`src/rtl/lfsr_pkg.sv`:
```
// Shared types and defaults for the LFSR sequencer slice.
package lfsr_pkg;

  typedef enum logic [1:0] {IDLE, LOAD, RUN, PRESENT} lfsr_seq_state_t;

  localparam int LFSR_N_DEF       = 26;
  localparam int LFSR_SEED_W_DEF  = 4;
  localparam int LFSR_WORDS_W_DEF = 8;

  // An all-zero seed would lock the LFSR, so it is replaced by 1.
  function automatic logic [63:0] seed_fix(input logic [63:0] seed);
    return (seed == 64'd0) ? 64'd1 : seed;
  endfunction

endpackage

```
`src/rtl/lfsr_shift_counter.sv`:
```
// Counts generate cycles within one output word; terminal count at N-1.
module lfsr_shift_counter #(
  parameter int N = 26
) (
  input  logic clk,
  input  logic reset,
  input  logic clr_i,
  input  logic en_i,
  output logic tc_o
);

  localparam int CW = (N > 1) ? $clog2(N) : 1;

  logic [CW-1:0] cnt_q, cnt_d;

  assign tc_o = (cnt_q == CW'(N - 1));

  always_comb begin
    cnt_d = cnt_q;
    if (clr_i) begin
      cnt_d = '0;
    end else if (en_i) begin
      cnt_d = tc_o ? '0 : cnt_q + CW'(1);
    end
  end

  always_ff @(posedge clk or negedge reset) begin
    if (!reset) begin
      cnt_q <= '0;
    end else begin
      cnt_q <= cnt_d;
    end
  end

endmodule

```
`src/rtl/lfsr_sequencer.sv`:
```
// Drives load/gen of an external N-bit LFSR and streams one snapshot per N shifts.
// Optional all-zero lockup abort enabled by defining ZERO_LOCK_DET_EN.
module lfsr_sequencer
  import lfsr_pkg::*;
#(
  parameter int N       = LFSR_N_DEF,
  parameter int SEED_W  = LFSR_SEED_W_DEF,
  parameter int WORDS_W = LFSR_WORDS_W_DEF
) (
  input  logic               clk,
  input  logic               reset,
  input  logic               req_valid,
  output logic               req_ready,
  input  logic [SEED_W-1:0]  req_seed,
  input  logic [WORDS_W-1:0] req_words,
  output logic               lfsr_load,
  output logic [N-1:0]       lfsr_seed,
  output logic               lfsr_gen,
  input  logic [N-1:0]       lfsr_q,
  output logic               out_valid,
  input  logic               out_ready,
  output logic [N-1:0]       out_data,
  output logic               out_last,
  output logic               busy,
  output logic               err_zero
);

  lfsr_seq_state_t    state_q, state_d;
  logic [N-1:0]       seed_q, seed_d;
  logic [N-1:0]       data_q, data_d;
  logic [WORDS_W-1:0] words_q, words_d;
  logic               cap_q, cap_d;
  logic               rdy_q;
  logic               tc, req_hs, out_hs, zero_hit;
  logic [63:0]        seed_ext;
  logic               seed_unused;

  assign seed_ext    = seed_fix(64'(req_seed));
  assign seed_unused = ^seed_ext[63:N];

  // rdy_q keeps req_ready low until the first edge after reset release.
  assign req_ready = rdy_q && (state_q == IDLE);
  assign lfsr_load = (state_q == LOAD);
  assign lfsr_seed = lfsr_load ? seed_q : '0;
  assign lfsr_gen  = (state_q == RUN);
  assign out_valid = (state_q == PRESENT);
  assign out_data  = !out_valid ? '0 : (cap_q ? data_q : lfsr_q);
  assign out_last  = out_valid && (words_q == WORDS_W'(1));
  assign busy      = (state_q != IDLE);
  assign req_hs    = req_valid && req_ready;
  assign out_hs    = out_valid && out_ready;

`ifdef ZERO_LOCK_DET_EN
  assign zero_hit = (state_q == RUN) && (lfsr_q == '0);
`else
  assign zero_hit = 1'b0;
`endif
  assign err_zero = zero_hit;

  lfsr_shift_counter #(.N(N)) u_shift_cnt (
    .clk   (clk),
    .reset (reset),
    .clr_i (lfsr_load | out_hs),
    .en_i  (lfsr_gen),
    .tc_o  (tc)
  );

  always_comb begin
    state_d = state_q;
    seed_d  = seed_q;
    words_d = words_q;
    data_d  = data_q;
    cap_d   = cap_q;
    unique case (state_q)
      IDLE: begin
        if (req_hs && (req_words != '0)) begin
          seed_d  = seed_ext[N-1:0];
          words_d = req_words;
          state_d = LOAD;
        end
      end
      LOAD: state_d = RUN;
      RUN: begin
        if (zero_hit) begin
          state_d = IDLE;
        end else if (tc) begin
          state_d = PRESENT;
        end
      end
      PRESENT: begin
        // Datapath is stalled here, so the first PRESENT cycle's q is the snapshot.
        if (!cap_q) begin
          data_d = lfsr_q;
          cap_d  = 1'b1;
        end
        if (out_hs) begin
          words_d = words_q - WORDS_W'(1);
          cap_d   = 1'b0;
          state_d = (words_q == WORDS_W'(1)) ? IDLE : RUN;
        end
      end
      default: state_d = IDLE;
    endcase
  end

  always_ff @(posedge clk or negedge reset) begin
    if (!reset) begin
      state_q <= IDLE;
      rdy_q   <= 1'b0;
      seed_q  <= '0;
      words_q <= '0;
      data_q  <= '0;
      cap_q   <= 1'b0;
    end else begin
      state_q <= state_d;
      rdy_q   <= 1'b1;
      seed_q  <= seed_d;
      words_q <= words_d;
      data_q  <= data_d;
      cap_q   <= cap_d;
    end
  end

endmodule
```
`config.mk`:
```
export PLATFORM = asap7
export DESIGN_NAME = lfsr_sequencer
export DESIGN_NICKNAME = d
export VERILOG_FILES = /design/src/rtl/lfsr_pkg.sv /design/src/rtl/lfsr_shift_counter.sv /design/src/rtl/lfsr_sequencer.sv
export SDC_FILE = /design/constraint.sdc
export NUM_CORES = 1
export LEC_CHECK = 0
export ABC_AREA = 1
export BUFFER_PORTS_ARGS = -buffer_cell BUFx2_ASAP7_75t_R
export CAP_MARGIN = 20
export CORE_ASPECT_RATIO = 0.7
export CORE_MARGIN = 1.2
export CORE_UTILIZATION = 40
export CORNER = TC
export CTS_BUF_LIST = BUFx16f_ASAP7_75t_R
export DETAILED_ROUTE_END_ITERATION = 10
export MAX_ROUTING_LAYER = M5
export PLACE_DENSITY_LB_ADDON = 0.15
export RECOVER_POWER = 25
export SLEW_MARGIN = 20
export SYNTH_ARGS = -nofsm -noshare
export SYNTH_HDL_FRONTEND = slang
export SYNTH_SLANG_ARGS = --single-unit
export TNS_END_PERCENT = 1
```
`constraint.sdc`:
```
# times in ps, capacitances in fF
create_clock -name clk -period 260 [get_ports clk]
set_input_delay 65 -clock clk [delete_from_list [all_inputs] [get_ports clk]]
set_output_delay 65 -clock clk [all_outputs]
set_load 1 [all_outputs]
```
==> impl_metrics.ini, run 1 <==
[run_status]
status = complete, but fails checks
violations = setup timing

[die]
num_rows = 31
dieArea_um2 = 165
die_width_um = 14.9
fp.coreArea_um2 = 104
start_util_pct = 42.0
io_pins = 101
die_h_um = 11.1

[grt]
grt_use_m3_pct = 13.2
grt_use_m2_pct = 16.8
grt_pass1_wl_um = 1530
track_usage_pct = 9.26
grt_pass1_vias = 3215
gr-total-overflow = 0
grt_max_degree = 39
grt_busiest_layer = M2
use_m4_pct = 2.22

[timing]
finalHoldViolCount = 0
fin_tns_setup_ps = -1016
setup_slack_ps = -37.5
finalSetupViolations = 35
tightest_slew_ps = 152
grt_setup_unrepaired = true
fin_skew_ps = 2.14
min_period_ps = 297
fin_crit_sh_pct = 114
fmax_mhz = 3360
maxSlewViolCount = 0
relSlewSlack_pct = 52.4

[hold_path]
hold_path_class = in2async

[worst_setup_path]
crit_path_end_kind = output port
cp.arrival_ps = 232
crit_fanout = 7
r2r_start = state_q[0]$_DFFE_PN0P_
cp_top_family = flip-flops
worstReg2RegEnd = words_q[7]$_DFFE_PN0P_
reg2reg_depth = 8
timing.critical_path.from_type = flop
crit_top_cell = OA21x2
slowest_stage = DFFASRHQNx1
worstPathCellList = NOR2x2, BUFx3, OA21x2, OA21x2, BUFx2
cp_num_buf_inv = 2
rrSetupSlack_ps = -1
path_class = reg2out
required_ps = 195
cpPeakStageDelay_ps = 68

[cells_and_area]
nFillCells = 591
drive_gt1_share_pct = 40.7
seqCellArea_um2 = 17.8
stdcell_area_um2 = 56.7
multi_input_area_um2 = 20.5
syn_to_final_growth_pct = 30.4
antenna_cells = 0
layout.nets = 529
fin_cells = 549

[route]
wl_per_cell_um = 1.73
ant_nets = 0
drtIter0Drc = 49
drt-pass1-iter-count = 2
vias = 3361
routed_wl_um = 949
viasPerCell = 6.12
drc = 0

[cts]
cts_root_buf = BUFx16f
cts_tree = built
holdBufCountCts = 0
clk_pin_slew_worst_paths_ps = 11
clock_sinks = 47
clk_latency_ps = 40
h-tree-depth = 2
cts_buffers = 5
clock_path_buffers = 2

[synthesis]
synth_seq_cells = 47
async_flop_share_pct = 100
syn_area_um2 = 43.5
synth.yosys.warnings = 1
yosysTopAreaCell = DFFASRHQNx1
ys_top_cells_by_area = DFFASRHQNx1 (41%), OA21x2 (14%), AO21x1 (6.8%)
syn_area_per_cell_um2 = 0.127
yosysSeqAreaShare_pct = 41.0
synth_cell_type_count = 28
netlist_instances = 342
synth_top_area_share_pct = 41.0
synth_ff_type = DFFASRHQNx1

[power]
leakage_uw = 0.0433
ir_worst_vdd_uv = 7530
cellPowerDensity_nw_per_um2 = 29800

[place]
place_area_um2 = 54.1
place_hpwl_um = 721
port_buffers = 77
gp_congestion = 0.551
post-place-cells = 541

[run]
cap_viol_max_count = 0
[flip-flops by register name, indices dropped and copies added (netlist names)]
name               count
rdy_q                  1
data_q                26
state_q                2
cap_q                  1
seed_q                 4
u_shift_cnt.cnt_q      5
words_q                8
[cell families after synthesis]
logic type | after synthesis | share of synthesized area, %
XOR/XNOR | 5 | 1.84
other | 2 | 0.201
AO/OA/AOI/OAI | 128 | 30.3
buffers and inverters | 96 | 12.3
flip-flops | 47 | 41.0
AND/OR/NAND/NOR | 64 | 14.3
[metal layers]
metal | routed length, um | vias to the layer above
M3 | 412 | 192
M7 | 0 | -
M2 | 410 | 1811
M1 | - | 1290
M5 | 58 | 0
M4 | 68 | 68
M6 | 0 | 0
[Yosys cell counts, types with 2 or more instances]
master,number
OA21x2,61
DFFASRHQNx1,47
NAND2x1,21
OAI21x1,22
AOI21x1,7
AND2x2,5
NAND2x2,2
AO22x1,2
XOR2x2,5
AO21x1,34
NAND3x1,2
AND3x1,5
BUFx2,35
INVx1,58
NOR2x1,23
[worst max-delay path by stage]
| stage | start | to | depth (start not counted) |
|---|---|---|---|
| after CTS | state_q[1]$_DFFE_PN0P_ | out_data[15] | 5 |
| after global placement | state_q[1]$_DFFE_PN0P_ | out_last | 6 |
| after floorplan | state_q[0]$_DFFE_PN0P_ | words_q[7]$_DFFE_PN0P_ | 7 |
| after detailed placement | state_q[1]$_DFFE_PN0P_ | out_last | 6 |
| after global routing | state_q[0]$_DFFE_PN0P_ | out_data[6] | 5 |
| final | state_q[0]$_DFFE_PN0P_ | out_data[13] | 5 |
[where the power goes]
group | switching [uW] | total (uW) | leakage [uW] | internal (uW)
Combinational | 529 | 1060 | 0.0326 | 530
Sequential | 51.8 | 416 | 0.00810 | 364
Clock | 80.8 | 216 | 0.00266 | 135
Total | 662 | 1690 | 0.0433 | 1030
[per-stage QoR]
stage	worst slack, ps	hold WS (ps)	power [uW]	util (%)
floorplan	-15.4	43.8	1190	-
global placement	3.86	59.6	1430	52.3
detailed placement	1.53	60.9	1440	52.3
CTS	-41.2	30.1	1690	54.7
global route	-47.7	29.2	1760	54.8
finish	-37.5	29.3	1690	54.8
[final cells by class]
class,instances,share of cell area [%]
tie cells,71,5.48
clock inverters,2,0.206
repair buffers,105,15.8
inverters,60,4.88
clock buffers,5,2.83
well taps,62,3.19
multi-input cells,197,36.2
flip-flops and latches,47,31.4
[cells in the final DEF, fill, tap and decap left out, drive strengths merged, types with 2 or more instances in the layout]
master / Yosys / layout
XOR2: 5 / 5
NOR2: 24 / 24
AO22: 2 / 2
AND2: 5 / 5
NOR3: 2 / 2
AOI21: 7 / 7
DFFASRHQN: 47 / 47
OA21: 61 / 61
NAND3: 2 / 2
NAND2: 23 / 23
TIELO: 1 / 23
OAI21: 22 / 22
BUF: 36 / 110
AO21: 34 / 34
INV: 60 / 62
TIEHI: 1 / 48
AND3: 5 / 5
[repair_timing]
item / in CTS / in global routing
cloned: 1 / 0
setup endpoints to repair: 35 / 45
gates resized for setup: 35 / 6
pin swaps: 2 / 6
setup buffers: 0 / 0
[worst register-to-register path, stage delays in order (launching register included)]
cell,delay [ps]
DFFASRHQNx1,68
BUFx3,33
NAND2x2,24
NOR3x2,21
OAI21x1,16
AOI21x1,20
NAND2x2,36
INVx3,13
AOI21x1,12
Note: power is estimated with default switching activity, not from simulation.
==> run 2: changes to the inputs <==
Settings changed: SYNTH_HIERARCHICAL set to 1, SYNTH_MINIMUM_KEEP_SIZE set to 0.
==> run 2 against run 1 <==
Effect of this change: the flow still finishes with violations (setup timing); clock-buffer cell count is the same; clock skew decreased by 0.27 ps; combinational power is 21% lower; largest cell class unchanged; sequential power rose by 1%; final area shrank 3.2%; worst hold slack improved by 18 ps; via count is 6.0% lower; area after synthesis is 2.9% lower; clock power barely moved; final cell count shrank 3.8%.
==> impl_metrics.ini, run 2 <==
[route]
wl_per_cell_um = 1.71
vias = 3160
ant_nets = 0
drc = 0
routed_wl_um = 903
drtIter0Drc = 29
drt-pass1-iter-count = 2
viasPerCell = 5.98

[power]
ir_worst_vdd_uv = 6460
cellPowerDensity_nw_per_um2 = 27000
leakage_uw = 0.0432

[cts]
clock_sinks = 47
cts_tree = built
clock_path_buffers = 2
clk_latency_ps = 40
cts_buffers = 5
cts_root_buf = BUFx16f
clk_pin_slew_worst_paths_ps = 12
h-tree-depth = 2
holdBufCountCts = 0

[hold_path]
hold_path_class = in2reg
worstHoldPathCells = 2
hold_end = seed_q[3]$_DFFE_PN0P_
hold_start = req_seed[3]

[timing]
finalSetupViolations = 37
tightest_slew_ps = 225
min_period_ps = 294
fin_crit_sh_pct = 113
fin_skew_ps = 1.87
finalHoldViolCount = 0
relSlewSlack_pct = 29.7
setup_slack_ps = -33.5
maxSlewViolCount = 0
fmax_mhz = 3410
grt_setup_unrepaired = true

[worst_setup_path]
rrSetupSlack_ps = -10
reg2reg_depth = 8
worstReg2RegEnd = u_shift_cnt/cnt_q[3]$_DFFE_PN0P_
path_class = reg2out
slowest_stage = DFFASRHQNx1
crit_top_cell = OA21x2
crit_fanout = 11
cpPeakStageDelay_ps = 71
timing.critical_path.from_type = flop
crit_path_end_kind = output port
cp.arrival_ps = 229
worstPathCellList = NOR2x2, BUFx6f, OA21x2, OA21x2, BUFx3
required_ps = 195
r2r_start = state_q[0]$_DFFE_PN0P_

[cells_and_area]
largest-register = data_q
reg_top3 = data_q: 26 flops, words_q: 8 flops, u_shift_cnt/cnt_q: 5 flops
layout_commonest_cell = OA21x2
final_cell_mix = OA21x2 (54), TIEHIx1 (48), DFFASRHQNx1 (47), INVx1 (46)
antenna_cells = 0
layout.nets = 508
stdcell_area_um2 = 54.9
syn_to_final_growth_pct = 30.1
seqCellArea_um2 = 17.8
multi_input_area_um2 = 19.0
largest_reg_flops = 26
drive_gt1_share_pct = 41.2
nFillCells = 574

[die]
die_h_um = 11.0
dieArea_um2 = 161
num_rows = 31
die_width_um = 14.7
io_pins = 101
start_util_pct = 41.3
fp.coreArea_um2 = 102

[synthesis]
synth.yosys.warnings = 33
ys_top_cells_by_area = DFFASRHQNx1 (42%), OA21x2 (13%), AO21x1 (9.3%)
synth_ff_type = DFFASRHQNx1
synth_top_cells_by_count = OA21x2 (54), INVx1 (50), DFFASRHQNx1 (47), AO21x1 (45), BUFx2 (31)
yosysTopAreaCell = DFFASRHQNx1
synth_cell_type_count = 31
synth_seq_cells = 47
netlist_instances = 329
yosysSeqAreaShare_pct = 42.2
async_flop_share_pct = 100
syn_area_um2 = 42.2
syn_area_per_cell_um2 = 0.128
synth_top_area_share_pct = 42.2
synth.most_common_cell = OA21x2

[place]
place_hpwl_um = 672
gp_congestion = 0.561
port_buffers = 77
place_ws_ps = -6.01
place_area_um2 = 51.9

[grt]
grt_pass1_vias = 3075
grt_pass1_wl_um = 1430
grt_max_degree = 48
track_usage_pct = 8.99
gr-total-overflow = 0

[run_status]
status = complete, but fails checks
violations = setup timing

[run]
cap_viol_max_count = 0
## run 2: final cells by class
class / count / area share (%)
Inverter: 53 / 4.59
Clock buffer: 5 / 2.92
Multi-Input combinational cell: 188 / 34.6
Tap cell: 62 / 3.29
Sequential cell: 47 / 32.5
Clock inverter: 2 / 0.212
Timing Repair Buffer: 100 / 16.2
Tie cell: 71 / 5.66
## run 2: worst max-delay path by stage
stage | from | endpoint | slack (ps) | cells past startpoint
final | state_q[1]$_DFFE_PN0P_ | out_data[17] | -34 | 5
after global placement | state_q[1]$_DFFE_PN0P_ | u_shift_cnt/cnt_q[3]$_DFFE_PN0P_ | -2 | 8
after global routing | state_q[1]$_DFFE_PN0P_ | out_data[17] | -42 | 5
after CTS | state_q[1]$_DFFE_PN0P_ | out_data[14] | -36 | 5
after detailed placement | state_q[1]$_DFFE_PN0P_ | u_shift_cnt/cnt_q[3]$_DFFE_PN0P_ | -6 | 8
after floorplan | state_q[1]$_DFFE_PN0P_ | u_shift_cnt/cnt_q[3]$_DFFE_PN0P_ | -3 | 9
## run 2: layer usage
metal	GRT usage, %	wire length (um)	up-vias
M7	-	0	-
M6	-	0	0
M5	2.94	56	0
M4	2.42	60	59
M3	12.0	382	152
M2	16.8	403	1722
M1	-	-	1227
## run 2: per-stage QoR
step           total power (uW)  cells  hold WS [ps]  util, %  TNS [ps]
2_1_floorplan              1060    397          43.8        -     -2.94
3_3_place_gp               1210    519          69.3     50.8     -1.67
3_5_place_dp               1220    519          69.5     50.8     -9.89
4_1_cts                    1490    528          45.7     53.7     -1047
5_1_grt                    1540    528          45.3     53.7     -1281
6_report                   1480    528          47.1     53.7      -968
## run 2: power by group
| part | switching, uW | total (uW) | internal, uW |
|---|---|---|---|
| Sequential | 63.2 | 422 | 359 |
| Combinational | 403 | 842 | 439 |
| Clock | 81.0 | 216 | 135 |
## run 2: what timing repair did
action / in CTS / in global routing
endpoints found under the setup margin: 36 / 49
pin swaps: 4 / 1
gates cloned: 1 / 0
setup buffers: 1 / 0
resized for setup: 49 / 4
## run 2: logic make-up (layout without fill, tap and decap cells)
| family | count (synthesis) | after routing | share of synthesized area, % |
|---|---|---|---|
| AO/OA/AOI/OAI | 118 | 118 | 27.7 |
| buffers and inverters | 91 | 160 | 13.0 |
| AND/OR/NAND/NOR | 67 | 67 | 15.6 |
| flip-flops | 47 | 47 | 42.2 |
| other | 3 | 71 | 0.311 |
| XOR/XNOR | 3 | 3 | 1.17 |
## run 2: worst max-delay path: cells and delay by family, from the launching register on
family | cells | cell delay (ps)
and+or+nand+nor | 1 | 24
buffers and inverters | 2 | 45
DFF | 1 | 71
AOI/OAI and AO/OA | 2 | 47
==> run 3: changes to the inputs <==
Settings changed: RECOVER_POWER 25 to 100.
==> run 3 against run 2 <==
Effect of this change: sequential power hardly changed; the run still ends with setup timing unresolved; via count hardly changed; critical path type unchanged; final area is 0.56% lower.
==> impl_metrics.ini, run 3 (synthesis results as in run 2) <==
[timing]
grt_setup_unrepaired = true
fin_crit_sh_pct = 113
hold_ws_ps = 47.2
setup_slack_ps = -33.5
fin_skew_ps = 1.87
maxSlewViolCount = 0
relSlewSlack_pct = 29.5
finalSetupViolations = 45
tightest_slew_ps = 226
min_period_ps = 294
finalHoldViolCount = 0
fmax_mhz = 3410

[cells_and_area]
final_cell_mix = OA21x2 (54), TIEHIx1 (48), DFFASRHQNx1 (47), INVx1 (46), BUFx2 (46)
largest-register = data_q
layout_commonest_cell = OA21x2
antenna_cells = 0
reg_top3 = data_q: 26 flops, words_q: 8 flops, u_shift_cnt/cnt_q: 5 flops
drive_gt1_share_pct = 40.8
layout.nets = 508
largest_reg_flops = 26
syn_to_final_growth_pct = 29.3

[hold_path]
hold_path_class = in2reg

[route]
drc = 0
m2_length_um = 402
drt-pass1-iter-count = 2
drtIter0Drc = 29
vias = 3157
routed_wl_um = 902
wl_m4_um = 62
wl_m3_um = 382
ant_nets = 0
wl_per_cell_um = 1.71
viasPerCell = 5.98

[worst_setup_path]
cpPeakStageDelay_ps = 71
path_class = reg2out
cp.arrival_ps = 229
cp_num_buf_inv = 2
crit_top_cell = OA21x2
crit_fanout = 11
crit_path_end_kind = output port
required_ps = 195
timing.critical_path.from_type = flop
worstPathCellList = NOR2x2, BUFx6f, OA21x2, OA21x2, BUFx3
cp_top_family = flip-flops
slowest_stage = DFFASRHQNx1

[cts]
cts_root_buf = BUFx16f
clk_latency_ps = 40
cts_buffers = 5
h-tree-depth = 2
clk_pin_slew_worst_paths_ps = 12
clock_path_buffers = 2
holdBufCountCts = 0
clock_sinks = 47
cts_tree = built

[grt]
grt_use_m2_pct = 16.8
grt_pass1_vias = 3075
grt_pass1_wl_um = 1430
track_usage_pct = 8.99
grt_max_degree = 48
use_m4_pct = 2.42
gr-total-overflow = 0
grt_use_m3_pct = 12.0
grt_busiest_layer = M2

[power]
leakage_uw = 0.0426
switching_power_uw = 543
sequentialPowerShare_pct = 28.8
combPwrFrac_pct = 56.5
switching_share_pct = 37.0
ir_worst_vdd_uv = 6450
cellPowerDensity_nw_per_um2 = 26900
pwr-share-clk_pct = 14.7
intPower_uw = 925

[die]
num_rows = 31
die_h_um = 11.0
dieArea_um2 = 161
fp.coreArea_um2 = 102
start_util_pct = 41.3
io_pins = 101
die_width_um = 14.7

[place]
port_buffers = 77
gp_congestion = 0.561
place_ws_ps = -6.01
place_hpwl_um = 672

[run_status]
violations = setup timing
status = complete, but fails checks

[run]
cap_viol_max_count = 0
run 3: changes by cell type in the layout (fill, tap and decap cells not counted):
cell	delta
NAND2x1	+2
BUFx12f	-1
NAND2x2	-2
BUFx2	+1
run 3: power by group through the flow:
stage | clock (uW) | combinational, uW | sequential, uW
floorplan | 0 | 641 | 419
global placement | 0 | 783 | 425
detailed placement | 0 | 790 | 426
CTS | 220 | 844 | 423
global route | 226 | 875 | 428
finish | 216 | 830 | 422
run 3: final cells by class:
type	instances	area (um2)
tie	71	3.11
fill	577	47.6
clock inverter	2	0.117
inverter	53	2.52
timing repair buffer	100	8.72
tap	62	1.81
sequential	47	17.8
multi-input combinational	188	18.9
clock buffer	5	1.60
run 3: routing by layer:
layer	share of wire, %	vias up
M4	6.9	59
M1	-	1227
M6	0	0
M5	6.2	0
M7	0	-
M3	42	154
M2	45	1717
run 3: through the flow:
stage               area, um2  TNS (ps)  instances  utilization, %  total power (uW)
CTS                      54.8     -1047        528            53.7              1490
detailed placement       51.9     -9.89        519            50.8              1220
finish                   54.6     -1078        528            53.4              1470
floorplan                45.5     -2.94        397               -              1060
global placement         51.9     -1.67        519            50.8              1210
global route             54.6     -1633        528            53.4              1530
run 3: worst paths after layout:
check,start,endpoint,slack (ps),cells past startpoint
max reg2reg,state_q[0]$_DFFE_PN0P_,u_shift_cnt/cnt_q[3]$_DFFE_PN0P_,-24,8
max,state_q[1]$_DFFE_PN0P_,out_data[17],-34,5
min,req_seed[3],seed_q[3]$_DFFE_PN0P_,47,2
min in group asynchronous,reset,words_q[2]$_DFFE_PN0P_,72,2
max in group asynchronous,reset,data_q[9]$_DFFE_PN0P_,132,2
min reg2reg,data_q[8]$_DFFE_PN0P_,data_q[8]$_DFFE_PN0P_,69,2
run 3: what timing repair did:
item                       in CTS  in global routing
setup endpoints to repair      36                 49
setup buffers                   1                  0
pin swaps                       4                  1
gates cloned                    1                  0
gates resized for setup        49                  4
